[src/rtl/spi_master.sv]
// rtl/spi_master.sv - single-clock SPI master: one 10-bit command per transaction, optional 8-bit read reply
module spi_master #(
  parameter int CMD_W   = 10,
  parameter int RD_W    = 8,
  parameter int RD_WAIT = 2
) (
  input  logic             clk,
  input  logic             rst,
  input  logic             start,
  input  logic [CMD_W-1:0] cmd_word,
  output logic             busy,
  output logic             done,
  output logic [RD_W-1:0]  rd_data,
  output logic             rd_valid,
  output logic             SS_n,
  output logic             MOSI,
  input  logic             MISO
);

  localparam int CNT_MAX = (CMD_W > RD_W) ? ((CMD_W > RD_WAIT) ? CMD_W : RD_WAIT)
                                          : ((RD_W > RD_WAIT) ? RD_W : RD_WAIT);
  localparam int CNT_W   = $clog2(CNT_MAX + 1);

  typedef enum logic [2:0] {IDLE, SELECT, SEND, WAIT, RECV, FINISH} state_t;

  state_t           state;
  logic [CMD_W:0]   shift;
  logic [RD_W-1:0]  rd_shift;
  logic [CNT_W-1:0] cnt;
  logic             is_read;

  always_ff @(posedge clk) begin
    if (rst) begin
      state    <= IDLE;
      SS_n     <= 1'b1;
      MOSI     <= 1'b0;
      busy     <= 1'b0;
      done     <= 1'b0;
      rd_valid <= 1'b0;
      rd_data  <= '0;
      rd_shift <= '0;
      shift    <= '0;
      cnt      <= '0;
      is_read  <= 1'b0;
    end else begin
      done     <= 1'b0;
      rd_valid <= 1'b0;
      case (state)
        IDLE: begin
          // busy is still high in the cycle after FINISH, so a start seen there is dropped
          if (start && !busy) begin
            shift   <= {cmd_word[CMD_W-1], cmd_word};
            is_read <= &cmd_word[CMD_W-1 -: 2];
            busy    <= 1'b1;
            state   <= SELECT;
          end else begin
            busy <= 1'b0;
          end
        end
        SELECT: begin
          SS_n  <= 1'b0;
          MOSI  <= 1'b0;
          cnt   <= CNT_W'(CMD_W);
          state <= SEND;
        end
        SEND: begin
          MOSI  <= shift[CMD_W];
          shift <= {shift[CMD_W-1:0], 1'b0};
          if (cnt == '0) begin
            if (is_read) begin
              cnt   <= CNT_W'(RD_WAIT - 1);
              state <= WAIT;
            end else begin
              state <= FINISH;
            end
          end else begin
            cnt <= cnt - 1'b1;
          end
        end
        WAIT: begin
          MOSI <= 1'b0;
          if (cnt == '0) begin
            cnt   <= CNT_W'(RD_W - 1);
            state <= RECV;
          end else begin
            cnt <= cnt - 1'b1;
          end
        end
        RECV: begin
          rd_shift <= {rd_shift[RD_W-2:0], MISO};
          if (cnt == '0) state <= FINISH;
          else           cnt   <= cnt - 1'b1;
        end
        FINISH: begin
          SS_n  <= 1'b1;
          MOSI  <= 1'b0;
          done  <= 1'b1;
          if (is_read) begin
            rd_data  <= rd_shift;
            rd_valid <= 1'b1;
          end
          state <= IDLE;
        end
        default: state <= IDLE;
      endcase
    end
  end

endmodule

[config.mk]
export PLATFORM = ihp-sg13g2
export DESIGN_NAME = spi_master
export DESIGN_NICKNAME = d
export VERILOG_FILES = /design/src/rtl/spi_master.sv
export SDC_FILE = /design/constraint.sdc
export NUM_CORES = 1
export LEC_CHECK = 0
export BUFFER_PORTS_ARGS = -buffer_cell sg13g2_buf_2
export CORE_ASPECT_RATIO = 0.75
export CORE_UTILIZATION = 51
export CTS_CLUSTER_SIZE = 5
export DETAILED_ROUTE_END_ITERATION = 12
export PLACE_DENSITY = 0.76
export SLEW_MARGIN = 0
export SYNTH_ARGS = -nofsm -noshare
export SYNTH_HDL_FRONTEND = slang
export SYNTH_SLANG_ARGS = --single-unit
[constraint.sdc]
create_clock -name clk -period 1.13 [get_ports clk]
set_clock_uncertainty 0.2 [all_clocks]
set_input_delay 0.0565 -clock clk [delete_from_list [all_inputs] [get_ports clk]]
set_output_delay 0.0565 -clock clk [all_outputs]
set_load 0.05 [all_outputs]
[ihp-sg13g2_excerpts/config.mk]
# Excerpt of ihp-sg13g2/config.mk
# A value set with ?= is a default, which the design's own settings replace.
export DONT_USE_CELLS += \
sg13g2_lgcp_1 \
sg13g2_sighold \
sg13g2_slgcp_1 \
sg13g2_dfrbp_2
export CORE_MARGIN ?= 17.5
export PLACE_DENSITY ?= 0.65
export MIN_ROUTING_LAYER    ?= Metal2
export MAX_ROUTING_LAYER    ?= Metal5
[ihp-sg13g2_excerpts/tech.lef]
# Excerpt of ihp-sg13g2/lef/sg13g2_tech.lef
LAYER Metal2
  TYPE ROUTING ;
  DIRECTION VERTICAL ;
  PITCH 0.48 ;
  WIDTH 0.20 ;
END Metal2
LAYER Metal3
  TYPE ROUTING ;
  DIRECTION HORIZONTAL ;
  PITCH 0.42 ;
  WIDTH 0.20 ;
END Metal3
LAYER Metal4
  TYPE ROUTING ;
  DIRECTION VERTICAL ;
  PITCH 0.48 ;
  WIDTH 0.20 ;
END Metal4
LAYER Metal5
  TYPE ROUTING ;
  DIRECTION HORIZONTAL ;
  PITCH 0.42 ;
  WIDTH 0.20 ;
END Metal5
# Excerpt of ihp-sg13g2/lef/sg13g2_stdcell.lef
SITE CoreSite
  CLASS CORE ;
  SIZE 0.48 BY 3.78 ;
END CoreSite
[ihp-sg13g2_excerpts/setRC.tcl]
# Excerpt of ihp-sg13g2/setRC.tcl
# kohm/um and pF/um, for estimates until the routed wires are extracted.
set_layer_rc -layer Metal2 -resistance 2.53519E-03 -capacitance 1.69121E-04
set_layer_rc -layer Metal3 -resistance 1.54329E-03 -capacitance 1.82832E-04
set_layer_rc -layer Metal4 -resistance 6.31424E-04 -capacitance 1.66454E-04
set_layer_rc -layer Metal5 -resistance 6.84051E-04 -capacitance 8.57431E-05
set_wire_rc -signal -resistance 2.07259E-03 -capacitance 1.73072E-04
set_wire_rc -clock -resistance 2.48603E-03 -capacitance 1.44812E-04
[ihp-sg13g2_excerpts/cells.lib]
/* An excerpt, not the whole library; the values are those that the flow read. Cells: for some kinds
   of gate, the type with the most total area after synthesis (run 1). It also covers part of the
   worst setup path after layout (run 1). Delay tables are given for some arcs of that path, cut to
   the rows and columns near its slews and loads. Other cells, attributes and tables are omitted. */
/* ihp-sg13g2/lib/sg13g2_stdcell_typ_1p20V_25C.lib */
library (sg13g2_stdcell_typ_1p20V_25C) {
  delay_model : table_lookup;
  capacitive_load_unit (1,pf);
  leakage_power_unit : "1pW";
  time_unit : "1ns";
  voltage_unit : "1V";
  nom_temperature : 25;
  nom_voltage : 1.2;
  operating_conditions (sg13g2_stdcell_typ_1p20V_25C) {
    process : 1;
    temperature : 25;
    voltage : 1.2;
  }
  lu_table_template (TIMING_DELAY_7x7ds1) {
    variable_1 : input_net_transition;
    variable_2 : total_output_net_capacitance;
  }
  cell (sg13g2_a21oi_1) {
    area : 9.072;
    cell_leakage_power : 114.477;
    pin (Y) {
      direction : "output";
      function : "!((A1*A2)+B1)";
    }
    pin (A1) {
      direction : "input";
      capacitance : 0.00301392;
      rise_capacitance : 0.00298592;
      fall_capacitance : 0.00304192;
    }
    pin (A2) {
      direction : "input";
      capacitance : 0.00304949;
      rise_capacitance : 0.00309582;
      fall_capacitance : 0.00300316;
    }
    pin (B1) {
      direction : "input";
      capacitance : 0.00287829;
      rise_capacitance : 0.0029488;
      fall_capacitance : 0.00280779;
    }
  }
  cell (sg13g2_a21oi_2) {
    area : 14.5152;
    pin (Y) {
      direction : "output";
      function : "!((A1*A2)+B1)";
      timing () {
        related_pin : "A1";
        timing_sense : negative_unate;
        timing_type : combinational;
        cell_fall (TIMING_DELAY_7x7ds1) {
          index_1 ("0.0966, 0.174");
          index_2 ("0.001, 0.0468, 0.078");
          values ( \
            "0.0637239, 0.17566, 0.240317", \
            "0.0806653, 0.212489, 0.280869" \
          );
        }
      }
    }
    pin (A1) {
      direction : "input";
      capacitance : 0.00581304;
      rise_capacitance : 0.00575811;
      fall_capacitance : 0.00586796;
    }
    pin (A2) {
      direction : "input";
      capacitance : 0.00608028;
      rise_capacitance : 0.00617136;
      fall_capacitance : 0.0059892;
    }
    pin (B1) {
      direction : "input";
      capacitance : 0.00564011;
      rise_capacitance : 0.00578165;
      fall_capacitance : 0.00549856;
    }
  }
  cell (sg13g2_buf_1) {
    area : 7.2576;
    pin (X) {
      direction : "output";
      function : "A";
      timing () {
        related_pin : "A";
        timing_sense : positive_unate;
        timing_type : combinational;
        cell_fall (TIMING_DELAY_7x7ds1) {
          index_1 ("0.0966, 0.174");
          index_2 ("0.001, 0.0234");
          values ( \
            "0.0854813, 0.142136", \
            "0.105421, 0.163464" \
          );
        }
      }
    }
    pin (A) {
      direction : "input";
      capacitance : 0.00226339;
      rise_capacitance : 0.00229273;
      fall_capacitance : 0.00223405;
    }
  }
  cell (sg13g2_dfrbpq_1) {
    area : 48.9888;
    cell_leakage_power : 510.516;
    pin (Q) {
      direction : "output";
      function : "IQ";
    }
    pin (CLK) {
      direction : "input";
      capacitance : 0.00276968;
      rise_capacitance : 0.00296935;
      fall_capacitance : 0.00253673;
    }
    pin (D) {
      direction : "input";
      capacitance : 0.00141962;
      rise_capacitance : 0.00140953;
      fall_capacitance : 0.00142972;
    }
    pin (RESET_B) {
      direction : "input";
      capacitance : 0.00508666;
      rise_capacitance : 0.00509659;
      fall_capacitance : 0.00507838;
    }
    ff (IQ,IQN) {
      clear : "RESET_B'";
      clocked_on : "CLK";
      next_state : "D";
    }
  }
  cell (sg13g2_dfrbpq_2) {
    area : 50.8032;
    pin (Q) {
      direction : "output";
      function : "IQ";
      timing () {
        related_pin : "CLK";
        timing_sense : non_unate;
        timing_type : rising_edge;
        cell_fall (TIMING_DELAY_7x7ds1) {
          index_1 ("0.0186, 0.0966");
          index_2 ("0.001, 0.0468");
          values ( \
            "0.166796, 0.229169", \
            "0.204373, 0.266674" \
          );
        }
      }
    }
    pin (CLK) {
      direction : "input";
      capacitance : 0.00277906;
      rise_capacitance : 0.00297907;
      fall_capacitance : 0.00254571;
    }
    pin (D) {
      direction : "input";
      capacitance : 0.00142328;
      rise_capacitance : 0.00141333;
      fall_capacitance : 0.00143324;
    }
    pin (RESET_B) {
      direction : "input";
      capacitance : 0.00513072;
      rise_capacitance : 0.00514108;
      fall_capacitance : 0.00512209;
    }
    ff (IQ,IQN) {
      clear : "RESET_B'";
      clocked_on : "CLK";
      next_state : "D";
    }
  }
  cell (sg13g2_mux2_1) {
    area : 18.144;
    cell_leakage_power : 246.339;
    pin (X) {
      direction : "output";
      function : "(!S*A0)+(S*A1)";
      timing () {
        related_pin : "A0";
        timing_sense : positive_unate;
        timing_type : combinational;
        cell_fall (TIMING_DELAY_7x7ds1) {
          index_1 ("0.0186, 0.0966");
          index_2 ("0.001, 0.0234, 0.039");
          values ( \
            "0.0971854, 0.171616, 0.209093", \
            "0.128783, 0.204304, 0.241968" \
          );
        }
      }
    }
    pin (A0) {
      direction : "input";
      capacitance : 0.00278055;
      rise_capacitance : 0.00282301;
      fall_capacitance : 0.00273808;
    }
    pin (A1) {
      direction : "input";
      capacitance : 0.00288461;
      rise_capacitance : 0.0029269;
      fall_capacitance : 0.00284232;
    }
    pin (S) {
      direction : "input";
      capacitance : 0.00505031;
      rise_capacitance : 0.00509659;
      fall_capacitance : 0.00500403;
    }
  }
  cell (sg13g2_nand2_1) {
    area : 7.2576;
    cell_leakage_power : 81.2456;
    pin (Y) {
      direction : "output";
      function : "!(A*B)";
    }
    pin (A) {
      direction : "input";
      capacitance : 0.00288593;
      rise_capacitance : 0.00292764;
      fall_capacitance : 0.00284422;
    }
    pin (B) {
      direction : "input";
      capacitance : 0.00297812;
      rise_capacitance : 0.00309603;
      fall_capacitance : 0.0028602;
    }
  }
  cell (sg13g2_nand3b_1) {
    area : 12.7008;
    pin (Y) {
      direction : "output";
      function : "!(!A_N*B*C)";
      timing () {
        related_pin : "A_N";
        timing_sense : positive_unate;
        timing_type : combinational;
        cell_fall (TIMING_DELAY_7x7ds1) {
          index_1 ("0.0186, 0.0966, 0.174");
          index_2 ("0.001, 0.0234, 0.039");
          values ( \
            "0.0761481, 0.214057, 0.307378", \
            "0.107709, 0.245637, 0.339225", \
            "0.127132, 0.265134, 0.35891" \
          );
        }
      }
    }
    pin (A_N) {
      direction : "input";
      capacitance : 0.00222256;
      rise_capacitance : 0.00225252;
      fall_capacitance : 0.00219259;
    }
    pin (B) {
      direction : "input";
      capacitance : 0.00297309;
      rise_capacitance : 0.00307879;
      fall_capacitance : 0.00286738;
    }
    pin (C) {
      direction : "input";
      capacitance : 0.00298984;
      rise_capacitance : 0.00311115;
      fall_capacitance : 0.00286853;
    }
  }
  cell (sg13g2_nor2_1) {
    area : 7.2576;
    cell_leakage_power : 82.9235;
    pin (Y) {
      direction : "output";
      function : "!(A+B)";
    }
    pin (A) {
      direction : "input";
      capacitance : 0.00304068;
      rise_capacitance : 0.00301218;
      fall_capacitance : 0.00306918;
    }
    pin (B) {
      direction : "input";
      capacitance : 0.00291906;
      rise_capacitance : 0.00299277;
      fall_capacitance : 0.00284534;
    }
  }
  cell (sg13g2_nor2_2) {
    area : 10.8864;
    pin (Y) {
      direction : "output";
      function : "!(A+B)";
      timing () {
        related_pin : "B";
        timing_sense : negative_unate;
        timing_type : combinational;
        cell_rise (TIMING_DELAY_7x7ds1) {
          index_1 ("0.0186, 0.0966");
          index_2 ("0.001, 0.0234");
          values ( \
            "0.0310609, 0.0993172", \
            "0.0515849, 0.133242" \
          );
        }
      }
    }
    pin (A) {
      direction : "input";
      capacitance : 0.00580332;
      rise_capacitance : 0.0057576;
      fall_capacitance : 0.00584904;
    }
    pin (B) {
      direction : "input";
      capacitance : 0.00560432;
      rise_capacitance : 0.00575112;
      fall_capacitance : 0.00545751;
    }
  }
}
Yosys cells after proc, flatten, opt, wreduce, memory -nomap -nowiden

Index checks and enable logic that the tools add are counted.
Widths: inputs -> output; s select.

Add/sub/neg operators: 1
Eq/ne operators: 11
Muxes and demuxes: 18
Bitwise operators: 1
Reduce and logical (&&, ||, !) cells: 16

Operator list:

| operator            | count |
|---|---|
| $pmux 11 s2         | 1 |
| $mux 4              | 4 |
| $pmux 4 s4          | 1 |
| $mux 3              | 5 |
| $pmux 3 s5          | 1 |
| $mux 11             | 1 |
| $ne 2x2->1 const B  | 5 |
| $reduce_and 2->1    | 4 |
| $eq 3x2->1 const B  | 2 |
| $eq 3x3->1 const B  | 2 |
| $reduce_bool 2->1   | 3 |
| $logic_not 4->1     | 1 |
| $pmux 1 s2          | 2 |
| $reduce_and 4->1    | 1 |
| $reduce_bool 4->1   | 1 |
| $sub 4x1->4 const B | 1 |
| $eq 3x1->1 const B  | 1 |
| $logic_not 3->1     | 1 |
| $mux 1              | 3 |
| $ne 3x3->1 const B  | 1 |
| $reduce_and 3->1    | 1 |
| $reduce_or 3->1     | 1 |
| $reduce_or 2->1     | 1 |
| $logic_and 1x1->1   | 1 |
| 2 further kinds     | 2 |

Register bits: 40
Input bits: 14
Output and inout bits: 13
Word-level logic and storage cells: 58

Longest topological paths before layout

Gate-level depths: netlist (run 1).

Word-level depth: 4
Gate-level depth with buffers: 7
Gate-level depth less buffers: 5

Worst setup path before layout (run 1)

No wires, ideal clock.

Path type: reg-to-reg
Start: register busy
End: register shift[7]
Library setup time: 0.126 ns
Data arrival time: 0.938 ns
Data required time: 0.804 ns
Setup slack: -0.134 ns
Cell stages (with the launch flop): 8
Buffers on the path: 2
Period minus slack after synthesis: 1.264 ns
Path through: dfrbpq_1 -> nand2b_1 -> nand3b_1 -> buf_4 -> buf_8 -> mux2_1 -> nor2_1 -> nor3_1

Cells in the longest elaborated chain, start to end: 4

RTL lines:

| item                       | RTL line | text |
|---|---|---|
| from (decl)                | 11       | `output logic busy,` |
| from (signal assigned)     | 37       | `busy <= 1'b0;` |
| from (signal assigned)     | 54       | `busy <= 1'b1;` |
| from (signal assigned)     | 57       | `busy <= 1'b0;` |
| $logic_not 1->1            | 51       | `if (start && !busy) begin` |
| $logic_and 1x1->1          | 51       |  |
| $ne 2x2->1 (no line)       | n/a      |  |
| $reduce_and 2->1 (no line) | n/a      |  |
| to (signal assigned)       | 52       | `shift <= {cmd_word[CMD_W-1], cmd_word};` |
| to (signal assigned)       | 68       | `shift <= {shift[CMD_W-1:0], 1'b0};` |
| to (decl)                  | 27       | `logic [CMD_W:0] shift;` |

No other way between the ends.
A chain may end at the register's enable or synchronous reset.

Final worst setup path (run 1)

Start: register cnt[3]
End: register cnt[0]

Cells in the longest elaborated chain, start to end: 3
Elaborated cells between the ends (all ways): 7
Classes of those cells: 2 x eq/ne; 3 x mux; 2 x reduce/logical

RTL lines:

| item                                           | RTL line   | text |
|---|---|---|
| from (decl)                                    | 29         | `logic [CNT_W-1:0] cnt;` |
| from (signal assigned)                         | 63         | `cnt <= CNT_W'(CMD_W);` |
| from (signal assigned)                         | 71         | `cnt <= CNT_W'(RD_WAIT - 1);` |
| from (signal assigned)                         | 77         | `cnt <= cnt - 1'b1;` |
| $logic_not 4->1 *                              | 69, 82, 91 |  |
| $mux 4, or another cell as far along           | 82         | `if (cnt == '0) begin` |
| $pmux 4 s4 or $reduce_and 3->1 (tied branches) | n/a        |  |

Every way passes the cells marked *; elsewhere a longest branch is shown, timed or not.

Cells and area after synthesis (run 1), for the excerpt's cell types

Cells by type:

| cell                          | count | total area (um^2) |
|---|---|---|
| dfrbpq_1                      | 40    | 1959.6 |
| nand2_1                       | 36    | 261.3 |
| mux2_1                        | 12    | 217.7 |
| a21oi_1                       | 22    | 199.6 |
| nor2_1                        | 26    | 188.7 |
| buf_1                         | 8     | 58.1 |
| nand3b_1                      | 3     | 38.1 |
| nor2_2                        | 3     | 32.7 |
| a21oi_2                       | 1     | 14.5 |
| types not in the excerpt (19) | 62    | 625.7 |
| all cells                     | 213   | 3595.9 |

Cell delays on the worst setup path of the routed design (run 1)

Extracted parasitics: loads include the wires, and delays are computed at the effective capacitance, not at the whole load.

Path type: reg-to-reg
Clock arrival at the launching flip-flop: 0.2256 ns

Arcs:

| cell     | arc    | edge in and out | wire delay to the input (ns) | input transition (ns) | load (pF) | arc delay (ns) |
|---|---|---|---|---|---|---|
| dfrbpq_2 | CLK->Q | rise->fall      | 0.0000                       | 0.0430                | 0.0170    | 0.2002 |
| nor4_2   | A->Y   | fall->rise      | 0.0000                       | 0.0388                | 0.0125    | 0.1869 |
| a21oi_2  | A1->Y  | rise->fall      | 0.0001                       | 0.1633                | 0.0114    | 0.1077 |
| nand3b_1 | A_N->Y | fall->fall      | 0.0002                       | 0.0736                | 0.0143    | 0.1801 |
| buf_1    | A->X   | fall->fall      | 0.0001                       | 0.1399                | 0.0046    | 0.1059 |
| mux2_1   | A0->X  | fall->fall      | 0.0000                       | 0.0282                | 0.0060    | 0.1176 |
| nor2_2   | B->Y   | fall->rise      | 0.0000                       | 0.0445                | 0.0020    | 0.0411 |

Data arrival time: 1.1656 ns
Data required time: 1.0426 ns
Setup slack: -0.1231 ns

==> flow_summary_export.csv, run 1 <==
group,metric,value,unit
status,status,"finished, violations left",
status,violations,"setup timing",
critical_path,cp-end-kind,"register",
synthesis,synth.yosys.seq_area_share,0.545,
timing,hold_violations,0,
cells_and_area,multi_input_area,0.00156,sq mm
cells_and_area,drive_gt1_frac,0.249,
cells_and_area,final_area,0.00502,sq mm
floorplanning,core_area,0.00656,sq mm
timing,setup_viol,18,
detailed_routing,vias_per_cell,5.29,
synthesis,syn_area_per_cell,16.9,sq um
detailed_routing,routed_wl,7.24,mm
floorplanning,dieArea,0.0142,sq mm
timing,post-route-period-util,1.11,
floorplanning,pin_count,27,
cts,cts_sinks,40,
hold_path,hold_class,"register to register",
critical_path,crit_arrival,1.17,ns
power_and_ir_drop,cellLeakagePower,131,nW
timing,drv_fanout,0,
power_and_ir_drop,power_per_cell_area,915,mW/mm^2
power_and_ir_drop,peakVddDrop,8.76,mV
floorplanning,fp.dieW,132,um
placed_design,routabilityCongestion,0.466,
synthesis,yosys.area.top_type,"dfrbpq_1",
cts,htree_levels,3,
cts,root_buffer,"buf_4",
synthesis,yosysUniqueCellTypes,28,
detailed_routing,drt-initial-drc-count,101,
critical_path,endpoint,"cnt[0]",
critical_path,reg2regPathDepth,6,
synthesis,ys_ff_latch,40,
critical_path,crit_fanout,3,
cts,clockBufferDepth,2,
timing,period_needed,1.25,ns
synthesis,synth_cells,213,
timing,fmax,798,MHz
timing,fin_ws,-0.123,ns
timing,worstMarginPinSlew,0.175,ns
timing,max_slew_margin,0.930,
flow_run,maxCapViolCount,0,
synthesis,synthTopCellsByArea,"dfrbpq_1 54%, nand2_1 7.3%, mux2_1 6.1%, a21oi_1 5.6%, nor2_1 5.2%",
placed_design,io_buffers,26,
grt,grt_overflow_total,0,
critical_path,start_kind,"register",
floorplanning,rows,18,
detailed_routing,drt_pass1_iterations,4,
timing,rsz0062_at_grt,"yes",
cts,clkLatencyLatePin,0.23,ns
floorplanning,die_height,108,um
cts,cts_buffers,9,
cells_and_area,antennaDiodeCount,0,
detailed_routing,drtAntennaViolNets,0,
timing,setup_tns,-1.21,ns
cts,cts_tree,"done",
grt,grt_usage,0.0725,
detailed_routing,drc,0,
placed_design,postPlaceCellArea,0.00434,sq mm
cells_and_area,fill_cells,275,
synthesis,syn_area,0.00360,sq mm
detailed_routing,dr_total_vias,1852,
cells_and_area,area.growth.synth_to_final,39.7,%
grt,grt_max_degree,9,
cells_and_area,nets,361,
timing,maxSlewViolCount,0,
critical_path,r2r_slack,-0.12,ns
grt,grt_pass1_vias,1897,
critical_path,r2r-start,"cnt[3]",
floorplanning,initial_core_util,0.548,
critical_path,timing.rr.end,"cnt[0]",
critical_path,worstPathRequired,1.04,ns
critical_path,startpoint,"cnt[3]",
critical_path,path_class,"register to register",
grt,antenna_found_initial,0,
floorplanning,tap_cells,0,
synthesis,synth_top_area_frac,0.545,
grt,grt_pass1_wl,11.3,mm
cells_and_area,final-seq-area,0.00197,sq mm
detailed_routing,routedWlPerCell,20.7,um
synthesis,ys_warn_count,1,
cells_and_area,postLayoutCoreUtil,0.765,
cts,cts.reportedPaths.clkPinSlew,0.04,ns
timing,hold_slack,0.0990,ns
placed_design,hpwl,4.82,mm
==> synthesized netlist by cell type <==
cell and instances:
inv_1 7, o21ai_1 5, a221oi_1 1, nor4_2 1, buf_8 2, a22oi_1 6, buf_1 8, a21oi_2 1
a21oi_1 22, xnor2_1 1, mux2_1 12, nor2_2 3, buf_4 1, or4_2 1, nor2_1 26, dfrbpq_1 40
nand3b_1 3, a21o_1 3, and2_1 1, tiehi 1, nand3_1 4, nand2_1 36, nor2b_1 3, nand2b_1 5
buf_2 2, nor2b_2 1, or2_1 1, nor3_1 16
==> routing by layer <==
layer,part of all wire,track usage,wire length [um],vias up
Metal1,-,-,-,977
Metal2,0.54,0.191,3940,831
Metal3,0.43,0.111,3100,42
Metal4,0.027,0,198,2
Metal5,0.00097,0,7,-
==> critical path, stage by stage (launching register included) <==
cell      delay, ns
dfrbpq_2       0.20
nor4_2         0.19
a21oi_2        0.11
nand3b_1       0.18
buf_1          0.11
mux2_1         0.12
nor2_2         0.04
==> worst min-delay path by stage <==
stage          cells past startpoint        start     endpoint
6_report                           2   rd_data[0]   rd_data[0]
5_1_grt                            2  rd_shift[7]   rd_data[7]
3_3_place_gp                       3         MISO  rd_shift[0]
4_1_cts                            3          rst       cnt[0]
2_1_floorplan                      2         MISO  rd_shift[0]
3_5_place_dp                       3         MISO  rd_shift[0]
==> final cells by class <==
type                            count  share of cell area
Timing Repair Buffer               97               0.198
Sequential cell                    40               0.392
Multi-Input combinational cell    152               0.310
Tie cell                           40              0.0578
Inverter                            7             0.00795
Clock buffer                       14              0.0332
==> metrics by stage <==
stage,instances,total power [mW],setup WS [ns]
after floorplan,252,3.29,-0.0597
after global placement,307,3.59,-0.0355
after detailed placement,307,3.63,-0.0988
after CTS,343,4.39,-0.0698
after global routing,350,4.81,-0.185
final,350,4.60,-0.123
==> repair_timing <==
item | CTS | global route
hold buffers | 14 | 3
pin swaps | 9 | 9
setup buffers | 8 | 4
setup endpoints to repair | 18 | 36
endpoints found under the hold margin | 26 | 1
resized for setup | 9 | 26
==> cells by family (layout without fill, tap and decap cells) <==
logic type / after synthesis / count (layout) / synth area share
simple gates: 101 / 101 / 0.235
flops: 40 / 40 / 0.545
compound gates: 38 / 38 / 0.105
buf+inv: 20 / 118 / 0.0489
mux: 12 / 12 / 0.0605
other cells: 1 / 40 / 0.00202
xor+xnor: 1 / 1 / 0.00404
==> registers in the layout, indices dropped and copies added (netlist names) <==
name and cells:
shift 11, rd_data 8, rd_shift 8, cnt 4, state 3, MOSI 1
SS_n 1, busy 1, done 1, is_read 1, rd_valid 1
==> power by group <==
part	total [mW]	internal [mW]	switching, mW
Sequential	2.36	2.26	0.104
Clock	0.660	0.341	0.319
Combinational	1.57	0.757	0.814
Total	4.60	3.36	1.24
==> layout by cell type, fill, tap and decap left out, types with 2 or more instances in the layout <==
cell type | Yosys | layout
a21o_1 | 3 | 3
a21oi_1 | 22 | 20
a21oi_2 | 1 | 3
a22oi_1 | 6 | 6
buf_1 | 8 | 40
buf_2 | 2 | 38
buf_4 | 1 | 14
buf_8 | 2 | 2
dfrbpq_1 | 40 | 34
dfrbpq_2 | 0 | 6
dlygate4sd3_1 | 0 | 17
inv_1 | 7 | 6
mux2_1 | 12 | 12
nand2_1 | 36 | 34
nand2_2 | 0 | 2
nand2b_1 | 5 | 4
nand3_1 | 4 | 4
nand3b_1 | 3 | 3
nor2_1 | 26 | 22
nor2_2 | 3 | 7
nor2b_1 | 3 | 3
nor3_1 | 16 | 7
nor3_2 | 0 | 9
o21ai_1 | 5 | 5
tiehi | 1 | 40
No activity file was read; power rests on OpenSTA's default activity.
==> run 2, diff against run 1 <==
--- a/config.mk
+++ b/config.mk
@@ -7,10 +7,11 @@
 export LEC_CHECK = 0
 export BUFFER_PORTS_ARGS = -buffer_cell sg13g2_buf_2
 export CORE_ASPECT_RATIO = 0.75
-export CORE_UTILIZATION = 51
+export CORE_UTILIZATION = 45
 export CTS_CLUSTER_SIZE = 5
 export DETAILED_ROUTE_END_ITERATION = 12
-export PLACE_DENSITY = 0.76
+export MAX_ROUTING_LAYER = Metal4
+export PLACE_DENSITY = 0.69
 export SLEW_MARGIN = 0
 export SYNTH_ARGS = -nofsm -noshare
 export SYNTH_HDL_FRONTEND = slang
==> run 2 against run 1 <==
Against the previous run:
- the run ends with hold timing, setup timing unresolved
- wire length decreased by 4.6%
- highest routed layer is now Metal4
- worst hold slack lost 0.13 ns
- non-clock buffer count shrank 1
- sequential cell count unchanged
- final cell count up 0.29%
- critical endpoint is now state[2]
- critical path depth unchanged
- critical path type unchanged
==> flow_summary_export.csv, run 2 (synthesized netlist as in run 1, its figures left out) <==
group,metric,value,unit
status,status,"finished, violations left",
status,violations,"hold timing, setup timing",
grt,grt_pass1_vias,1843,
cts,cts_sinks,40,
timing,fin_ws,-0.0835,ns
placed_design,hpwl,4.69,mm
critical_path,worstPathCellList,"nor4_2 -> buf_1 -> buf_2 -> o21ai_1 -> o21ai_1 -> nor2b_1",
floorplanning,die_height,112,um
critical_path,crit_arrival,1.12,ns
cts,htree_levels,3,
floorplanning,pin_count,27,
floorplanning,dieArea,0.0155,sq mm
cells_and_area,final_common_cell,"buf_1",
grt,grt_max_degree,9,
cells_and_area,fill_cells,401,
detailed_routing,dr_total_vias,1810,
placed_design,placedCellCount,305,
detailed_routing,drtAntennaViolNets,0,
cells_and_area,antennaDiodeCount,0,
timing,max_slew_margin,0.915,
detailed_routing,routed_wl,6.91,mm
cells_and_area,nets,360,
floorplanning,fp.dieW,138,um
cts,clockBufferDepth,2,
cts,root_buffer,"buf_4",
floorplanning,core_area,0.00777,sq mm
critical_path,critPathSlowestCell,"dfrbpq_2",
power_and_ir_drop,p_total,4.68,mW
grt,antenna_found_initial,0,
grt,grt_overflow_total,0,
cells_and_area,regMostFlops,"shift",
critical_path,cp-end-kind,"register",
placed_design,io_buffers,26,
critical_path,r2r_slack,-0.08,ns
floorplanning,rows,20,
timing,post-route-period-util,1.07,
timing,drv_fanout,0,
cts,cts_tree,"done",
cts,clkLatencyLatePin,0.23,ns
critical_path,path_class,"register to register",
hold_path,hold_class,"input port to register",
detailed_routing,drt_pass1_iterations,4,
detailed_routing,vias_per_cell,5.16,
cells_and_area,area.growth.synth_to_final,43.1,%
floorplanning,initial_core_util,0.463,
cells_and_area,drive_gt1_frac,0.322,
critical_path,worstPathRequired,1.03,ns
timing,worstMarginPinSlew,0.213,ns
critical_path,slowest_delay,0.19,ns
power_and_ir_drop,cellLeakagePower,190,nW
critical_path,cp_common_cell,"o21ai_1",
timing,hold_violations,8,
placed_design,dp_slack,-0.0726,ns
cells_and_area,top_regs,"shift x11, rd_data x8, rd_shift x8",
cells_and_area,instances_no_fill,351,
cells_and_area,postLayoutCoreUtil,0.663,
power_and_ir_drop,peakVddDrop,12.4,mV
timing,period_needed,1.21,ns
cts,holdBufCountCts,14,
timing,setup_viol,23,
cts,cts.reportedPaths.clkPinSlew,0.04,ns
placed_design,routabilityCongestion,0.562,
grt,grt_usage,0.0872,
cts,cts_buffers,9,
detailed_routing,routedWlPerCell,19.7,um
critical_path,critPathBufInv,2,
cells_and_area,largest_reg_flops,11,
critical_path,cpLargestDelayFamily,"simple AND/OR/NAND/NOR gates",
critical_path,crit_fanout,4,
flow_run,maxCapViolCount,0,
timing,maxSlewViolCount,0,
power_and_ir_drop,power_per_cell_area,909,mW/mm^2
grt,grt_pass1_wl,10.7,mm
critical_path,start_kind,"register",
floorplanning,tap_cells,0,
timing,fmax,824,MHz
timing,hold_slack,-0.0332,ns
detailed_routing,drt-initial-drc-count,57,
detailed_routing,drc,0,
cells_and_area,layout_common_cells,"50 x buf_1, 40 x tiehi, 33 x dfrbpq_1, 31 x buf_2, 19 x nand2_1",
timing,rsz0062_at_grt,"yes",
==> run 2: layout make-up <==
class / count / area [sq um] / area share
flip-flops and latches: 40 / 1970 / 0.383
multi-input cells: 152 / 1690 / 0.328
repair buffers: 96 / 974 / 0.189
tie cells: 40 / 290 / 0.0564
clock buffers: 16 / 181 / 0.0352
inverters: 7 / 41.7 / 0.00811
==> run 2: timing repair <==
item                       in CTS  in global routing
pin swaps                       5                 32
setup buffers                   5                 12
hold endpoints to repair       30                  8
resized for setup              10                 52
setup endpoints to repair      24                 36
==> run 2: worst reg2reg max path: cells and delay by family, from the launching register on <==
kind	cells	stage delay (ns)
simple gates	2	0.31
buf+inv	2	0.20
flops	1	0.19
compound gates	2	0.18
==> run 2: layer usage <==
| metal | GRT usage | part of all wire | routed length [um] | up-vias |
|---|---|---|---|---|
| Metal1 | - | - | - | 980 |
| Metal2 | 0.155 | 0.53 | 3680 | 802 |
| Metal3 | 0.101 | 0.45 | 3130 | 28 |
| Metal4 | 0 | 0.015 | 103 | 0 |
| Metal5 | - | 0 | 0 | - |
==> run 2: power by group <==
part,switching (mW),internal [mW]
logic,0.818,0.801
clock network,0.329,0.361
registers,0.110,2.26
total,1.26,3.42
==> run 2: worst paths after layout <==
| check | from | end | depth (start not counted) |
|---|---|---|---|
| hold / removal | rst | rd_shift[2] | 3 |
| setup reg to reg | cnt[1] | state[2] | 6 |
| setup / recovery | cnt[1] | state[2] | 6 |
| hold reg to reg | rd_data[3] | rd_data[3] | 2 |
==> run 2: metrics by stage <==
stage                     instance area, sq um  setup TNS, ns
after floorplan                           3880         -0.435
after global placement                    4330         -0.213
after detailed placement                  4330         -0.679
after CTS                                 4820         -0.426
after global routing                      5150          -2.91
final                                     5150         -0.944
==> run 3, diff against run 2 <==
--- a/config.mk
+++ b/config.mk
@@ -7,11 +7,11 @@
 export LEC_CHECK = 0
 export BUFFER_PORTS_ARGS = -buffer_cell sg13g2_buf_2
 export CORE_ASPECT_RATIO = 0.75
-export CORE_UTILIZATION = 45
+export CORE_UTILIZATION = 51
 export CTS_CLUSTER_SIZE = 5
 export DETAILED_ROUTE_END_ITERATION = 12
 export MAX_ROUTING_LAYER = Metal4
-export PLACE_DENSITY = 0.69
+export PLACE_DENSITY = 0.76
 export SLEW_MARGIN = 0
 export SYNTH_ARGS = -nofsm -noshare
 export SYNTH_HDL_FRONTEND = slang
==> run 3 against run 2 <==
Against the previous run:
- the run ends with setup timing unresolved
- die area down 8.5%
- setup slack got worse by 0.043 ns
- power fell by 0.51%
- final cell count is 0.57% lower
- sequential power about the same
- sequential share of layout area is 1.1 points higher
- global-route usage rose by 1.5 points
- critical endpoint is now cnt[0]
- register-to-register slack worse by 0.04 ns
- non-clock buffer count unchanged
- count of clock-buffer cells in the layout decreased by 2
==> flow_summary_export.csv, run 3 (synthesized netlist as in run 1, its figures left out) <==
group,metric,value,unit
grt,grt_usage,0.102,
cells_and_area,final_common_cell,"buf_1",
cts,cts_sinks,40,
hold_path,hold_class,"input port to register",
grt,grt_max_degree,9,
grt,grt_overflow_total,0,
floorplanning,fp.dieW,132,um
critical_path,start_kind,"register",
placed_design,io_buffers,26,
timing,setup_tns,-1.48,ns
critical_path,critPathSlowestCell,"dfrbpq_2",
cts,clockBufferDepth,2,
cts,clkLatencyLatePin,0.22,ns
cts,htree_levels,3,
detailed_routing,routedWlPerCell,20.7,um
cts,root_buffer,"buf_4",
grt,grt_pass1_wl,11.3,mm
cells_and_area,largest_reg_flops,11,
cts,cts_buffers,9,
timing,worstMarginPinSlew,0.224,ns
critical_path,crit_arrival,1.16,ns
placed_design,dp_slack,-0.0988,ns
cells_and_area,regMostFlops,"shift",
cells_and_area,top_regs,"shift x11, rd_data x8, rd_shift x8",
floorplanning,initial_core_util,0.548,
critical_path,cpLargestDelayFamily,"simple AND/OR/NAND/NOR gates",
grt,grt_pass1_vias,1921,
timing,period_needed,1.26,ns
power_and_ir_drop,cellLeakagePower,132,nW
detailed_routing,drt_pass1_iterations,4,
critical_path,worstPathRequired,1.04,ns
critical_path,cp-end-kind,"register",
timing,drv_fanout,0,
floorplanning,pin_count,27,
detailed_routing,drtAntennaViolNets,0,
detailed_routing,vias_per_cell,5.28,
cells_and_area,layout_common_cells,"43 x buf_1, 40 x tiehi, 36 x buf_2, 34 x nand2_1, 33 x dfrbpq_1",
floorplanning,tap_cells,0,
cells_and_area,instances_no_fill,349,
cells_and_area,fill_cells,270,
flow_run,maxCapViolCount,0,
critical_path,path_class,"register to register",
power_and_ir_drop,p_total,4.66,mW
critical_path,worstPathCellList,"nor4_2 -> a21oi_2 -> nand3b_1 -> buf_1 -> mux2_1 -> nor2_2",
status,violations,"setup timing",
timing,hold_violations,0,
status,status,"finished, violations left",
detailed_routing,dr_total_vias,1843,
cells_and_area,antennaDiodeCount,0,
detailed_routing,drc,0,
floorplanning,core_area,0.00656,sq mm
grt,antenna_found_initial,0,
timing,post-route-period-util,1.11,
placed_design,routabilityCongestion,0.573,
timing,setup_viol,19,
cells_and_area,nets,360,
critical_path,critPathBufInv,1,
timing,maxSlewViolCount,0,
placed_design,placedCellCount,307,
cells_and_area,drive_gt1_frac,0.255,
power_and_ir_drop,power_per_cell_area,930,mW/mm^2
critical_path,crit_fanout,3,
cts,cts.reportedPaths.clkPinSlew,0.04,ns
detailed_routing,drt-initial-drc-count,148,
cts,cts_tree,"done",
timing,fin_ws,-0.127,ns
floorplanning,die_height,108,um
detailed_routing,routed_wl,7.22,mm
timing,fmax,796,MHz
critical_path,slowest_delay,0.20,ns
floorplanning,rows,18,
timing,rsz0062_at_grt,"yes",
cells_and_area,area.growth.synth_to_final,39.3,%
timing,max_slew_margin,0.911,
placed_design,hpwl,4.82,mm
power_and_ir_drop,peakVddDrop,6.70,mV
floorplanning,dieArea,0.0142,sq mm
run 3: cell types whose count changed in the layout (fill, tap and decap cells not counted), sizes merged:
cell	delta
buf	-2
run 3: final timing paths:
path,startpoint,end,slack (ns),cells past startpoint
setup reg to reg,cnt[3],cnt[0],-0.13,6
hold reg to reg,rd_data[0],rd_data[0],0.10,2
hold / removal,rst,busy,0.02,3
setup / recovery,cnt[3],cnt[0],-0.13,6
run 3: routing by layer:
layer | part of all wire | wire [um] | vias up | global-route usage
Metal5 | 0 | 0 | - | -
Metal4 | 0.043 | 307 | 0 | 0
Metal3 | 0.41 | 2980 | 60 | 0.111
Metal2 | 0.54 | 3930 | 805 | 0.191
Metal1 | - | - | 978 | -
run 3: repair_timing:
action                                  CTS  global route
setup buffers                             8             6
pin swaps                                 9            11
endpoints found under the setup margin   18            36
hold endpoints to repair                 26             0
gates resized for setup                   9            29
hold buffers                             14             0
run 3: final cells by class:
class                   count  area, sq um  share of cell area
repair buffers             96          965               0.193
inverters                   7         39.9             0.00797
clock buffers              14          167              0.0333
flip-flops and latches     40         1970               0.394
tie cells                  40          290              0.0579
multi-input cells         152         1570               0.314
run 3: worst reg2reg max path, stage delays in order, from the launching register on:
cell and delay, ns:
dfrbpq_2 0.20, nor4_2 0.19, a21oi_2 0.11, nand3b_1 0.18
buf_1 0.10, mux2_1 0.12, nor2_2 0.04
run 3: per-stage QoR:
step | util | hold slack [ns] | instance area [sq um]
2_1_floorplan | - | -0.0377 | 3880
3_3_place_gp | 0.661 | 0.0421 | 4340
3_5_place_dp | 0.661 | 0.0540 | 4340
4_1_cts | 0.735 | -0.0362 | 4830
5_1_grt | 0.763 | 0.0197 | 5010
6_report | 0.763 | 0.0222 | 5010
run 3: power by group:
part           internal [mW]  switching [mW]  total [mW]
Combinational          0.795           0.839        1.63
Clock                  0.341           0.314       0.655
Sequential              2.26           0.105        2.37
Total                   3.40            1.26        4.66
